===== config.mk =====
export PLATFORM = ihp-sg13g2
export DESIGN_NAME = tx_sequencer
export DESIGN_NICKNAME = d
export VERILOG_FILES = /design/src/rtl/tx_sequencer.sv
export SDC_FILE = /design/constraint.sdc
export NUM_CORES = 1
export LEC_CHECK = 0
export ABC_AREA = 1
export BUFFER_PORTS_ARGS = -buffer_cell sg13g2_buf_2
export CAP_MARGIN = 10
export CORE_MARGIN = 25
export CORE_UTILIZATION = 45
export DETAILED_ROUTE_END_ITERATION = 8
export HOLD_SLACK_MARGIN = 0.03
export PLACE_DENSITY = 0.68
export SYNTH_ARGS = -nofsm -noshare
export SYNTH_HDL_FRONTEND = slang
export SYNTH_SLANG_ARGS = --single-unit

===== constraint.sdc =====
create_clock -name clock -period 3.2 [get_ports clock]
set_input_delay 0.16 -clock clock [delete_from_list [all_inputs] [get_ports clock]]
set_output_delay 0.16 -clock clock [all_outputs]
set_load 0.01 [all_outputs]

===== src/rtl/tx_sequencer.sv =====
// tx_sequencer: PPS-aligned Costas/PSK transmit sequencer with MCU triggers.
// Define PPS_TIMEOUT_EN to enable the ARMED-state pps watchdog (pps_err).
module tx_sequencer #(
  parameter int COSTAS_SYMBOLS     = 12,
  parameter int COSTAS_SYM_CYCLES  = 100000,
  parameter int PSK_SYMBOLS        = 250,
  parameter int PSK_SIGNAL_RATE_HZ = 125,
  parameter int TRIG_CYCLES        = 16,
  parameter int PPS_TIMEOUT_CYCLES = 12_000_000
) (
  input  logic        clock,
  input  logic        reset,
  input  logic        pps,
  input  logic        costas_txrq,
  input  logic        psk_txrq,
  output logic        mcu_costas_trigger,
  output logic        mcu_psk_trigger,
  output logic        fq_ud,
  output logic        busy,
  output logic [15:0] sym_idx,
  output logic        pps_err
);

  localparam int C_PER = COSTAS_SYM_CYCLES;
  localparam int P_PER = 10_000_000 / PSK_SIGNAL_RATE_HZ;
  localparam int M_PER = (C_PER > P_PER) ? C_PER : P_PER;
  localparam int CW = (M_PER > 1) ? $clog2(M_PER) : 1;
  localparam int TW = (TRIG_CYCLES > 0) ? $clog2(TRIG_CYCLES + 1) : 1;
  localparam int AW = (PPS_TIMEOUT_CYCLES > 1) ?
                      $clog2(PPS_TIMEOUT_CYCLES) : 1;

  localparam logic [CW-1:0] C_END = CW'(C_PER - 1);
  localparam logic [CW-1:0] P_END = CW'(P_PER - 1);
  localparam logic [15:0] C_LAST = 16'(COSTAS_SYMBOLS - 1);
  localparam logic [15:0] P_LAST = 16'(PSK_SYMBOLS - 1);
  localparam logic [TW-1:0] TRIG_LD = TW'(TRIG_CYCLES);
  localparam logic [AW-1:0] A_END = AW'(PPS_TIMEOUT_CYCLES - 1);

  typedef enum logic [1:0] {
    IDLE, ARMED, COSTAS, PSK
  } state_t;

  logic [2:0] raw, s1, s2, hist, lo_seen, rise;
  logic [1:0] vld;
  logic       pps_e, c_e, p_e;

  state_t        state, state_n;
  logic          cpend, cpend_n, ppend, ppend_n;
  logic [CW-1:0] cnt, cnt_n, end_cnt;
  logic [15:0]   sym, sym_n, last_sym;
  logic [TW-1:0] trig, trig_n;
  logic [AW-1:0] arm_cnt, arm_n;
  logic          err_q, err_n;
  logic          run;

  assign raw = {psk_txrq, costas_txrq, pps};
  // lo_seen gates out levels already high when reset released
  assign rise  = s2 & ~hist & lo_seen;
  assign pps_e = rise[0];
  assign c_e   = rise[1];
  assign p_e   = rise[2];

  always_ff @(posedge clock or posedge reset) begin
    if (reset) begin
      s1      <= '0;
      s2      <= '0;
      hist    <= '0;
      vld     <= '0;
      lo_seen <= '0;
    end else begin
      s1      <= raw;
      s2      <= s1;
      hist    <= s2;
      vld     <= {vld[0], 1'b1};
      lo_seen <= lo_seen | ({3{vld[1]}} & ~s2);
    end
  end

  always_ff @(posedge clock or posedge reset) begin
    if (reset) begin
      state   <= IDLE;
      cpend   <= 1'b0;
      ppend   <= 1'b0;
      cnt     <= '0;
      sym     <= '0;
      trig    <= '0;
      arm_cnt <= '0;
      err_q   <= 1'b0;
    end else begin
      state   <= state_n;
      cpend   <= cpend_n;
      ppend   <= ppend_n;
      cnt     <= cnt_n;
      sym     <= sym_n;
      trig    <= trig_n;
      arm_cnt <= arm_n;
      err_q   <= err_n;
    end
  end

  assign end_cnt  = (state == PSK) ? P_END : C_END;
  assign last_sym = (state == PSK) ? P_LAST : C_LAST;

  always_comb begin
    state_n = state;
    cpend_n = cpend;
    ppend_n = ppend;
    cnt_n   = cnt;
    sym_n   = sym;
    trig_n  = trig;
    arm_n   = '0;
    err_n   = err_q;
    unique case (state)
      IDLE: begin
        if (cpend || ppend) state_n = ARMED;
      end
      ARMED: begin
        arm_n = (arm_cnt == A_END) ? arm_cnt : arm_cnt + 1'b1;
        if (pps_e && cpend) begin
          state_n = COSTAS;
          cpend_n = 1'b0;
          cnt_n   = '0;
          sym_n   = '0;
          trig_n  = TRIG_LD;
        end else if (pps_e && ppend) begin
          state_n = PSK;
          ppend_n = 1'b0;
          cnt_n   = '0;
          sym_n   = '0;
          trig_n  = TRIG_LD;
        end else if (!cpend && !ppend) begin
          state_n = IDLE;
`ifdef PPS_TIMEOUT_EN
        end else if (arm_cnt == A_END) begin
          state_n = IDLE;
          cpend_n = 1'b0;
          ppend_n = 1'b0;
          err_n   = 1'b1;
`endif
        end
      end
      COSTAS, PSK: begin
        if (trig != '0) trig_n = trig - 1'b1;
        if (cnt == end_cnt) begin
          cnt_n = '0;
          if (sym == last_sym)
            state_n = (cpend || ppend) ? ARMED : IDLE;
          else if (sym != 16'hFFFF)
            sym_n = sym + 16'd1;
        end else begin
          cnt_n = cnt + 1'b1;
        end
      end
    endcase
    // a fresh request wins over a same-cycle start clear
    if (c_e) cpend_n = 1'b1;
    if (p_e) ppend_n = 1'b1;
  end

  assign run = (state == COSTAS) || (state == PSK);
  assign busy = (state != IDLE);
  assign fq_ud = run && (cnt == '0);
  assign mcu_costas_trigger = (state == COSTAS) && (trig != '0);
  assign mcu_psk_trigger = (state == PSK) && (trig != '0);
  assign sym_idx = sym;
  assign pps_err = err_q;

endmodule

Word-level counts from Yosys, hierarchy flattened
Index checks and enable logic that the tools add are counted.

storage, ports and cells
  register bits after elaboration = 56
  word-level logic and storage cells = 92
  bits of input ports = 5
  output and inout bits = 21

cells by class
  add/sub/neg operators = 3
  bitwise gates (word level) = 6
  reductions and logical operators = 26
  equal/unequal tests = 15
  multiplexer cells = 31

operator list
  operator                 number
  $mux W16                 6
  $mux W17                 3
  $pmux W17 S2             1
  $pmux W16 S2             1
  $add A17 B1 Y17 const B  1
  $eq A17 B17 Y1           1
  $logic_not A17 Y1        1
  $add A16 B1 Y16 const B  1
  $eq A16 B8 Y1            1
  $ne A16 B16 Y1 const B   1
  $mux W5                  3
  $ne A2 B2 Y1 const B     7
  $mux W2                  6
  $reduce_bool A2 Y1       6
  $pmux W5 S2              1
  $and A3 B3 Y3            3
  $mux W1                  8
  $mux W8                  1
  $logic_and A1 B1 Y1      6
  $not A3 Y3               2
  $pmux W2 S3              1
  $reduce_and A3 Y1        2
  $reduce_and A5 Y1        1
  $reduce_bool A5 Y1       1
  12 further kinds         16

Longest topological paths before layout
Gate-level depths: netlist (run 1).

  depth after elaboration = 8
  depth in mapped cells = 13
  mapped depth without buffers = 12

Worst setup path after synthesis (run 1)
OpenSTA, ideal clock, no wires.

  path kind = flip-flop to flip-flop
  from = reg sym[1], in the netlist sym_idx[1]
  to = reg sym[0], in the netlist sym_idx[0]
  stages on the path, launching flop included = 10
  period minus slack after synthesis = 1.540 ns
  required time = 3.080 ns
  arrival time = 1.420 ns
  setup time = 0.120 ns
  path buffers = 1
  setup slack = 1.660 ns
  path through = dfrbpq_1 > nand2_2 > nor3_2 > nand4_1 > nor4_2 > nand4_1 > nand2_2 > buf_8 > nand3_1 > nand2_1

on the way
  word-level cells in the longest chain between the ends = 3
  elaborated cells on any way between the ends = 5
  classes of those cells = eq/ne (4); reduce/logical (1)

RTL lines
  what                                                    line      RTL
  from (decl)                                             50        logic [15:0] sym, sym_n, last_sym;
  from (signal assigned)                                  94        sym <= sym_n;
  $ne A16 B16 Y1 / $eq A16 B8 Y1 (equally long branches)  148, 146
  $ne A2 B2 Y1 (no source line)                           --
  $reduce_and A5 Y1 (no source line) (*)                  --

Every way passes the cells marked *; elsewhere a longest branch is shown, timed or not.
A chain may end at the register's enable or synchronous reset.

Worst setup path in the final report (run 1)
  from = reg sym[1], in the netlist sym_idx[1]
  to = reg sym[6], in the netlist sym_idx[6]

on the way
  word-level cells in the longest chain between the ends = 5
  elaborated cells on any way between the ends = 10
  classes of those cells = add/sub (1); eq/ne (4); mux (4); reduce/logical (1)

RTL lines
  what             line  RTL
  $add A16 B1 Y16  149   sym_n = sym + 16'd1;
  $mux W16         148   else if (sym != 16'hFFFF)
  $mux W16         146   if (sym == last_sym)
  $mux W16         144   if (cnt == end_cnt) begin
  $pmux W16 S2     113   unique case (state)

Parallel ways exist; a longest one is shown, timed or not. The select of a mux whose other input is x is not followed.

==> flow_metrics.env, run 1 <==
export IMPL_diodes=0
export IMPL_n_tap_cell=0
export IMPL_rows=27
export IMPL_coreArea_um2=10900
export IMPL_synth_top_area_cell="dfrbpq_1"
export IMPL_fin_area_um2=5620
export IMPL_slowest_stage="nand4_1"
export IMPL_startpoint_type="flip-flop"
export IMPL_ir_drop_v=0.00289
export IMPL_status="finished clean"
export IMPL_dr_wl_metal3_um=3600
export IMPL_port_buffers=24
export IMPL_antenna_left=0
export IMPL_drv_fanout=0
export IMPL_ys_seq_elements=56
export IMPL_initial_core_util_pct=47.5
export IMPL_min_path_type="primary input to asynchronous set/reset pin"
export IMPL_top_layer_used="Metal4"
export IMPL_hold_viol=0
export IMPL_gr_total_overflow=0
export IMPL_fin_skew_ns=0.00970
export IMPL_multi_input_area_um2=2060
export IMPL_cts_max_level=3
export IMPL_vias_per_cell=5.92
export IMPL_cts_tree="done"
export IMPL_finalCritPeriodShare_pct=68.6
export IMPL_end_kind="flip-flop"
export IMPL_path_max_fanout=7
export IMPL_syn_nets=345
export IMPL_synth_common_cells="dfrbpq_1 (56), inv_1 (49), nand2_1 (45), nor2_1 (34), nand3_1 (29)"
export IMPL_path_cells="nand2_2, nor3_2, nand4_1, nor4_2, nand4_1, nand2_2, buf_1, buf_1, nand2_1, nand2_1, nand2_1"
export IMPL_crit_type="flip-flop to flip-flop"
export IMPL_area_delta_synth_final_pct=8.92
export IMPL_fin_nets=394
export IMPL_numCtsBuffers=9
export IMPL_rsz0062_at_grt="false"
export IMPL_drt_first_pass_iters=4
export IMPL_synth_top_area_share_pct=53.1
export IMPL_final_max_slew_viol_count=0
export IMPL_slew_headroom_pct=85.2
export IMPL_crit_top_cell="nand2_1"
export IMPL_metal2Wirelength_um=4490
export IMPL_arrival_ns=2.31
export IMPL_syn_area_per_cell_um2=15.2
export IMPL_cts_root_buffer="buf_4"
export IMPL_nFillCells=622
export IMPL_first_global_vias=2364
export IMPL_wl_um=8290
export IMPL_dpl_cell_area_um2=5450
export IMPL_grt_use_total_pct=4.96
export IMPL_dr_wl_metal4_um=209
export IMPL_syn_area_um2=5160
export IMPL_finalSetupViolations=0
export IMPL_drive_gt1_share_pct=10.1
export IMPL_grt_max_degree=9
export IMPL_timing_final_crit_period_ns=2.20
export IMPL_clkTransAtPathRegs_ns=0.05
export IMPL_p_per_area_nw_per_um2=311
export IMPL_synth_ff_type="dfrbpq_1"
export IMPL_dieArea_um2=24700
export IMPL_finalSetupTns_ns=0
export IMPL_cts_buffer_depth=2
export IMPL_tightest_slew_ns=0.370
export IMPL_die_width_um=157
export IMPL_seqCellArea_um2=2740
export IMPL_clock_latency_ns=0.23
export IMPL_ios=26
export IMPL_cts_setup_buffers=0
export IMPL_synth_cells=340
export IMPL_synth_cell_type_count=28
export IMPL_wl_per_cell_um=21.4
export IMPL_fmax_ghz=0.455
export IMPL_synth_seq_area_share_pct=53.1
export IMPL_worstPathRequired_ns=3.32
export IMPL_yosysWarningCount=1
export IMPL_vias=2291
export IMPL_cap_viol_max_count=0
export IMPL_grt_pass1_wl_um=14100
export IMPL_gp_congestion=0.506
export IMPL_power_leakage_uw=0.351
export IMPL_die_y_um=157
export IMPL_drc=0
export IMPL_cts_sinks=56
export IMPL_drtIter0Drc=137
export IMPL_dp_hpwl_um=6510
export IMPL_cp_slowest_stage_delay_ns=0.37
export IMPL_antenna_found_initial=0
export IMPL_synthTopCellsByArea="dfrbpq_1 (53%), nand2_1 (6.3%), inv_1 (5.2%)"
export IMPL_yosysMostFrequentCell="dfrbpq_1"
report_power, final:
part	switching (µW)	internal, µW
clock	138	104
sequential	49.4	1050
combinational	268	138
total	455	1290
through the flow:
step                instances  util [%]  power (µW)  hold WS (ns)  setup WS, ns
finish                    387      51.7        1750         0.204          1.00
global route              387      51.7        1860         0.190         0.796
CTS                       387      51.7        1770         0.196          1.03
detailed placement        375      50.1        1520         0.184          1.05
global placement          375      50.1        1510         0.184          1.17
floorplan                 340         -        1410         0.184          1.66
final cells by class:
| cell class | instances | area share (%) |
|---|---|---|
| sequential | 56 | 48.8 |
| multi-input combinational | 225 | 36.7 |
| timing repair buffer | 46 | 7.19 |
| inverter | 49 | 4.74 |
| clock buffer | 9 | 2.32 |
| tie | 2 | 0.258 |
worst max-delay path: cells and delay by family (launching register included):
| kind | cells | cell delay (ns) |
|---|---|---|
| buffers and inverters | 2 | 0.33 |
| AND/OR/NAND/NOR | 9 | 1.50 |
| flip-flops | 1 | 0.26 |
placed cells by master (no fill, tap or decap), types with 9 or more instances in the layout:
cell type	n
o21ai_1	25
buf_2	24
nand2_1	45
dfrbpq_1	56
nand4_1	18
buf_4	9
buf_1	19
nand3_1	29
nor2_1	34
inv_1	49
nor3_1	19
a21oi_1	14
layer usage:
| metal | global-route usage [%] | vias to the layer above |
|---|---|---|
| Metal1 | - | 1271 |
| Metal4 | 0.0561 | 0 |
| Metal3 | 7.67 | 41 |
| Metal2 | 12.6 | 979 |
| Metal5 | 0 | - |
kinds of logic after synthesis:
logic type / Yosys count / share of synthesized area, %
compound gates: 47 / 8.82
xor+xnor: 9 / 2.53
buf+inv: 57 / 6.61
flops: 56 / 53.1
mux: 1 / 0.351
other cells: 2 / 0.281
simple gates: 168 / 28.3
final timing paths:
check	from	end	slack, ns	cells after the start
min in group clock	s1[0]	s2[0]	0.20	0
max in group asynchronous	reset	sym_idx[9]	2.26	5
worst max-delay path	sym_idx[1]	sym_idx[6]	1.00	11
worst min-delay path	reset	vld[1]	0.20	2
worst min register to register	s1[0]	s2[0]	0.20	0
worst max register to register	sym_idx[1]	sym_idx[6]	1.00	11
state kept, by name (all words and copies together), names as in the netlist, 2 cells and up:
name,count
vld,2
s2,3
hist,3
state,2
cnt,17
lo_seen,3
sym_idx,16
s1,3
trig,5
timing repair:
item                                   in CTS  in global routing
hold buffers                                3                  0
endpoints found under the hold margin       3                  0
resized for setup                           0                  0
Note: power is estimated with default switching activity, not from simulation.
==> run 2, diff against run 1 <==
clock period = 2.3 ns   (was 3.2 ns; I/O delays follow)
==> flow_metrics.env, run 2 (same netlist as run 1, synthesis figures left out) <==
export IMPL_dieArea_um2=24700
export IMPL_tightest_slew_ns=0.320
export IMPL_grt_busiest_layer="Metal2"
export IMPL_worst_slack_ns=0.391
export IMPL_largest_reg_flops=17
export IMPL_die_y_um=157
export IMPL_crit_type="flip-flop to flip-flop"
export IMPL_antenna_found_initial=0
export IMPL_status="finished clean"
export IMPL_grt_max_degree=9
export IMPL_fin_total_pwr_uw=2450
export IMPL_cts_resized=0
export IMPL_slew_headroom_pct=87.2
export IMPL_grt_use_total_pct=5.04
export IMPL_rsz0062_at_grt="false"
export IMPL_nFillCells=615
export IMPL_pre_cts_slack_ns=0.437
export IMPL_end_kind="flip-flop"
export IMPL_path_max_fanout=7
export IMPL_hold_viol=0
export IMPL_finalCritPeriodShare_pct=83.0
export IMPL_critical_path_buf_inv_count=2
export IMPL_fin_skew_ns=0.00708
export IMPL_grtUsagemetal2_pct=12.9
export IMPL_holdWs_ns=0.177
export IMPL_fin_nets=396
export IMPL_gp_congestion=0.503
export IMPL_rr_worst_depth=11
export IMPL_timing_final_crit_period_ns=1.91
export IMPL_worstSetupPathDepth=11
export IMPL_ir_drop_v=0.00414
export IMPL_grt_pass1_wl_um=14400
export IMPL_fmax_ghz=0.524
export IMPL_finalSetupViolations=0
export IMPL_ios=26
export IMPL_drc=0
export IMPL_drv_fanout=0
export IMPL_cts_max_level=3
export IMPL_use_metal4_pct=0.0561
export IMPL_cts_sinks=56
export IMPL_slowest_stage="nand4_1"
export IMPL_die_width_um=157
export IMPL_metal3_usage_pct=7.74
export IMPL_path_delay_family="simple AND/OR/NAND/NOR gates"
export IMPL_cts_setup_buffers=0
export IMPL_n_tap_cell=0
export IMPL_clock_latency_ns=0.23
export IMPL_power_leakage_uw=0.352
export IMPL_dp_hpwl_um=6650
export IMPL_p_per_area_nw_per_um2=433
export IMPL_gr_total_overflow=0
export IMPL_ctsHoldBuffers=3
export IMPL_area_delta_synth_final_pct=9.35
export IMPL_coreArea_um2=10900
export IMPL_clkTransAtPathRegs_ns=0.05
export IMPL_initial_core_util_pct=47.5
export IMPL_cp_slowest_stage_delay_ns=0.32
export IMPL_top_register="cnt"
export IMPL_drive_gt1_share_pct=10.3
export IMPL_final_common_cell="dfrbpq_1"
export IMPL_worstPathRequired_ns=2.42
export IMPL_wl_per_cell_um=22.3
export IMPL_cts_tree="done"
export IMPL_port_buffers=24
export IMPL_wl_um=8670
export IMPL_final_cell_mix="dfrbpq_1 (56), inv_1 (49), nand2_1 (45)"
export IMPL_diodes=0
export IMPL_final_max_slew_viol_count=0
export IMPL_arrival_ns=2.03
export IMPL_path_cells="nand2_2, nor3_2, nand4_1, nor4_2, nand4_1, buf_1, nand2_2, buf_1, nand2_1, nand2_1, nand2_1"
export IMPL_antenna_left=0
export IMPL_drt_first_pass_iters=4
export IMPL_vias=2378
export IMPL_rows=27
export IMPL_cap_viol_max_count=0
export IMPL_cts_root_buffer="buf_4"
export IMPL_first_global_vias=2420
export IMPL_min_path_type="primary input to asynchronous set/reset pin"
export IMPL_crit_top_cell="nand2_1"
export IMPL_startpoint_type="flip-flop"
export IMPL_vias_per_cell=6.11
export IMPL_cts_buffer_depth=2
export IMPL_numCtsBuffers=9
export IMPL_drtIter0Drc=147
export IMPL_finalSetupTns_ns=0
==> run 2: changes by cell type in the layout (fill, tap and decap cells not counted) <==
cell   delta
buf_1     +1
buf_4     +1
==> run 2: metal layers <==
metal	part of all wire (%)	vias up	wire, µm
Metal5	0	-	0
Metal3	43	46	3700
Metal2	55	1061	4760
Metal1	-	1271	-
Metal4	2.4	0	206
==> run 2: worst paths after layout <==
| kind | start | end | slack (ns) |
|---|---|---|---|
| worst min-delay path | reset | vld[0] | 0.18 |
| worst min register to register | s1[2] | s2[2] | 0.20 |
| worst max-delay path | sym_idx[0] | sym_idx[6] | 0.39 |
| max in group asynchronous | reset | trig[1] | 1.53 |
| min in group clock | s1[2] | s2[2] | 0.20 |
| worst max register to register | sym_idx[0] | sym_idx[6] | 0.39 |
==> run 2: per-stage QoR <==
| stage | std cells | instance area, µm² | utilization [%] |
|---|---|---|---|
| final | 389 | 5650 | 51.9 |
| after global routing | 389 | 5650 | 51.9 |
| after global placement | 377 | 5470 | 50.3 |
| after detailed placement | 377 | 5470 | 50.3 |
| after floorplan | 340 | 5160 | - |
| after CTS | 389 | 5650 | 51.9 |
==> run 2: power by group <==
part / switching, µW / internal, µW / total, µW
logic: 378 / 193 / 571
clock network: 198 / 145 / 343
registers: 68.6 / 1460 / 1530
total: 644 / 1800 / 2450
==> run 2: final cells by class <==
cell class	count	area [µm²]	share of cell area, %
Clock buffer	9	131	2.31
Inverter	49	267	4.72
Multi-Input combinational cell	225	2060	36.6
Sequential cell	56	2740	48.6
Tie cell	2	14.5	0.257
Timing Repair Buffer	48	426	7.55
==> run 2: worst reg2reg max path, delay by kind of cell (launching register included) <==
family / cells / stage delay [ns]
buffers and inverters: 2 / 0.31
and+or+nand+nor: 9 / 1.24
DFF: 1 / 0.26
==> run 3, diff against run 2 <==
clock period = 1.9 ns   (was 2.3 ns; I/O delays follow)
==> flow_metrics.env, run 3 (same netlist as run 1, synthesis figures left out) <==
export IMPL_numCtsBuffers=9
export IMPL_cp_slowest_stage_delay_ns=0.26
export IMPL_gp_congestion=0.509
export IMPL_fin_skew_ns=0.0104
export IMPL_ios=26
export IMPL_cts_max_level=3
export IMPL_largest_reg_flops=17
export IMPL_dp_cells=381
export IMPL_min_path_type="primary input to asynchronous set/reset pin"
export IMPL_power_leakage_uw=0.346
export IMPL_cap_viol_max_count=0
export IMPL_vias=2394
export IMPL_startpoint_type="flip-flop"
export IMPL_port_buffers=24
export IMPL_fin_total_pwr_uw=2950
export IMPL_antenna_found_initial=0
export IMPL_antenna_left=0
export IMPL_p_per_area_nw_per_um2=520
export IMPL_grt_pass1_wl_um=14200
export IMPL_ir_drop_v=0.00473
export IMPL_path_cells="nand2_2, nor3_2, nand4_1, nor4_2, nand4_1, buf_1, buf_1, nand4_1, nand2_1"
export IMPL_path_max_fanout=8
export IMPL_initial_core_util_pct=47.5
export IMPL_crit_top_cell="nand4_1"
export IMPL_nFillCells=632
export IMPL_wl_um=8560
export IMPL_cts_resized=0
export IMPL_clkTransAtPathRegs_ns=0.05
export IMPL_finalSetupTns_ns=0
export IMPL_slowest_stage="dfrbpq_1"
export IMPL_fin_nets=400
export IMPL_dp_hpwl_um=6700
export IMPL_grt_max_degree=9
export IMPL_arrival_ns=1.80
export IMPL_cts_setup_buffers=0
export IMPL_final_common_cell="dfrbpq_1"
export IMPL_cts_root_buffer="buf_4"
export IMPL_clock_latency_ns=0.24
export IMPL_seqPwrFrac_pct=62.9
export IMPL_end_kind="flip-flop"
export IMPL_first_global_vias=2390
export IMPL_vias_per_cell=6.09
export IMPL_worst_slack_ns=0.220
export IMPL_switchingPower_uw=769
export IMPL_fmax_ghz=0.595
export IMPL_die_width_um=157
export IMPL_p_int_uw=2180
export IMPL_drtIter0Drc=143
export IMPL_pre_cts_slack_ns=0.233
export IMPL_drc=0
export IMPL_finalCritPeriodShare_pct=88.4
export IMPL_final_cell_mix="dfrbpq_1 (56), inv_1 (49), nand2_1 (45)"
export IMPL_dieArea_um2=24700
export IMPL_crit_type="flip-flop to flip-flop"
export IMPL_wl_per_cell_um=21.8
export IMPL_top_register="cnt"
export IMPL_cts_sinks=56
export IMPL_drv_fanout=0
export IMPL_fin_cells=393
export IMPL_worstPathRequired_ns=2.02
export IMPL_grt_use_total_pct=5.06
export IMPL_area_delta_synth_final_pct=9.77
export IMPL_timing_final_crit_period_ns=1.68
export IMPL_finalSetupViolations=0
export IMPL_ctsHoldBuffers=3
export IMPL_combPwrFrac_pct=23.3
export IMPL_coreArea_um2=10900
export IMPL_holdWs_ns=0.152
export IMPL_rows=27
export IMPL_drive_gt1_share_pct=9.92
export IMPL_slew_headroom_pct=87.8
export IMPL_cts_buffer_depth=2
export IMPL_final_max_slew_viol_count=0
export IMPL_diodes=0
export IMPL_status="finished clean"
export IMPL_rsz0062_at_grt="false"
export IMPL_drt_first_pass_iters=4
export IMPL_swShare_pct=26.0
export IMPL_n_tap_cell=0
export IMPL_die_y_um=157
export IMPL_hold_viol=0
export IMPL_tightest_slew_ns=0.305
export IMPL_p_clk_share_pct=13.8
export IMPL_gr_total_overflow=0
export IMPL_cts_tree="done"
==> run 3: changes by cell type in the layout (fill, tap and decap cells not counted) <==
cell,change
buf_4,-1
buf_1,+5
==> run 3: cell type report <==
cell class	count	area, µm²	share of cell area [%]
clock buffer	9	131	2.30
inverter	49	267	4.71
multi-input combinational	225	2060	36.4
sequential	56	2740	48.4
tie	2	14.5	0.256
timing repair buffer	52	448	7.91
==> run 3: critical path: cells and delay by family (launching register included) <==
kind / cells / cell delay [ns]
flip-flops: 1 / 0.26
AND/OR/NAND/NOR: 7 / 1.02
buffers and inverters: 2 / 0.29
==> run 3: worst paths after layout <==
| path | slack (ns) | from | cells past startpoint | to |
|---|---|---|---|---|
| setup / recovery | 0.22 | sym_idx[1] | 9 | sym_idx[1] |
| hold / removal | 0.15 | reset | 2 | cnt[3] |
| setup reg to reg | 0.22 | sym_idx[1] | 9 | sym_idx[1] |
| hold reg to reg | 0.20 | vld[0] | 0 | vld[1] |
| max in group asynchronous | 1.20 | reset | 4 | sym_idx[12] |
| min in group clock | 0.20 | vld[0] | 0 | vld[1] |
==> run 3: metrics by stage <==
stage / utilization, % / instance area (µm²)
after detailed placement: 50.5 / 5490
after floorplan: - / 5160
after global placement: 50.5 / 5490
final: 52.1 / 5670
after CTS: 52.1 / 5670
after global routing: 52.1 / 5670
==> run 3: layer usage <==
metal	wire, µm	vias up	GRT usage (%)
Metal1	-	1286	-
Metal2	4630	1060	12.6
Metal3	3730	48	8.03
Metal4	202	0	0.0749
Metal5	0	-	0
==> run 3: power by group through the flow <==
stage / sequential [µW] / clock, µW / combinational, µW
2_1_floorplan: 1860 / 0 / 510
3_3_place_gp: 1870 / 0 / 670
3_5_place_dp: 1880 / 0 / 686
4_1_cts: 1860 / 425 / 694
5_1_grt: 1870 / 472 / 786
6_report: 1860 / 406 / 687
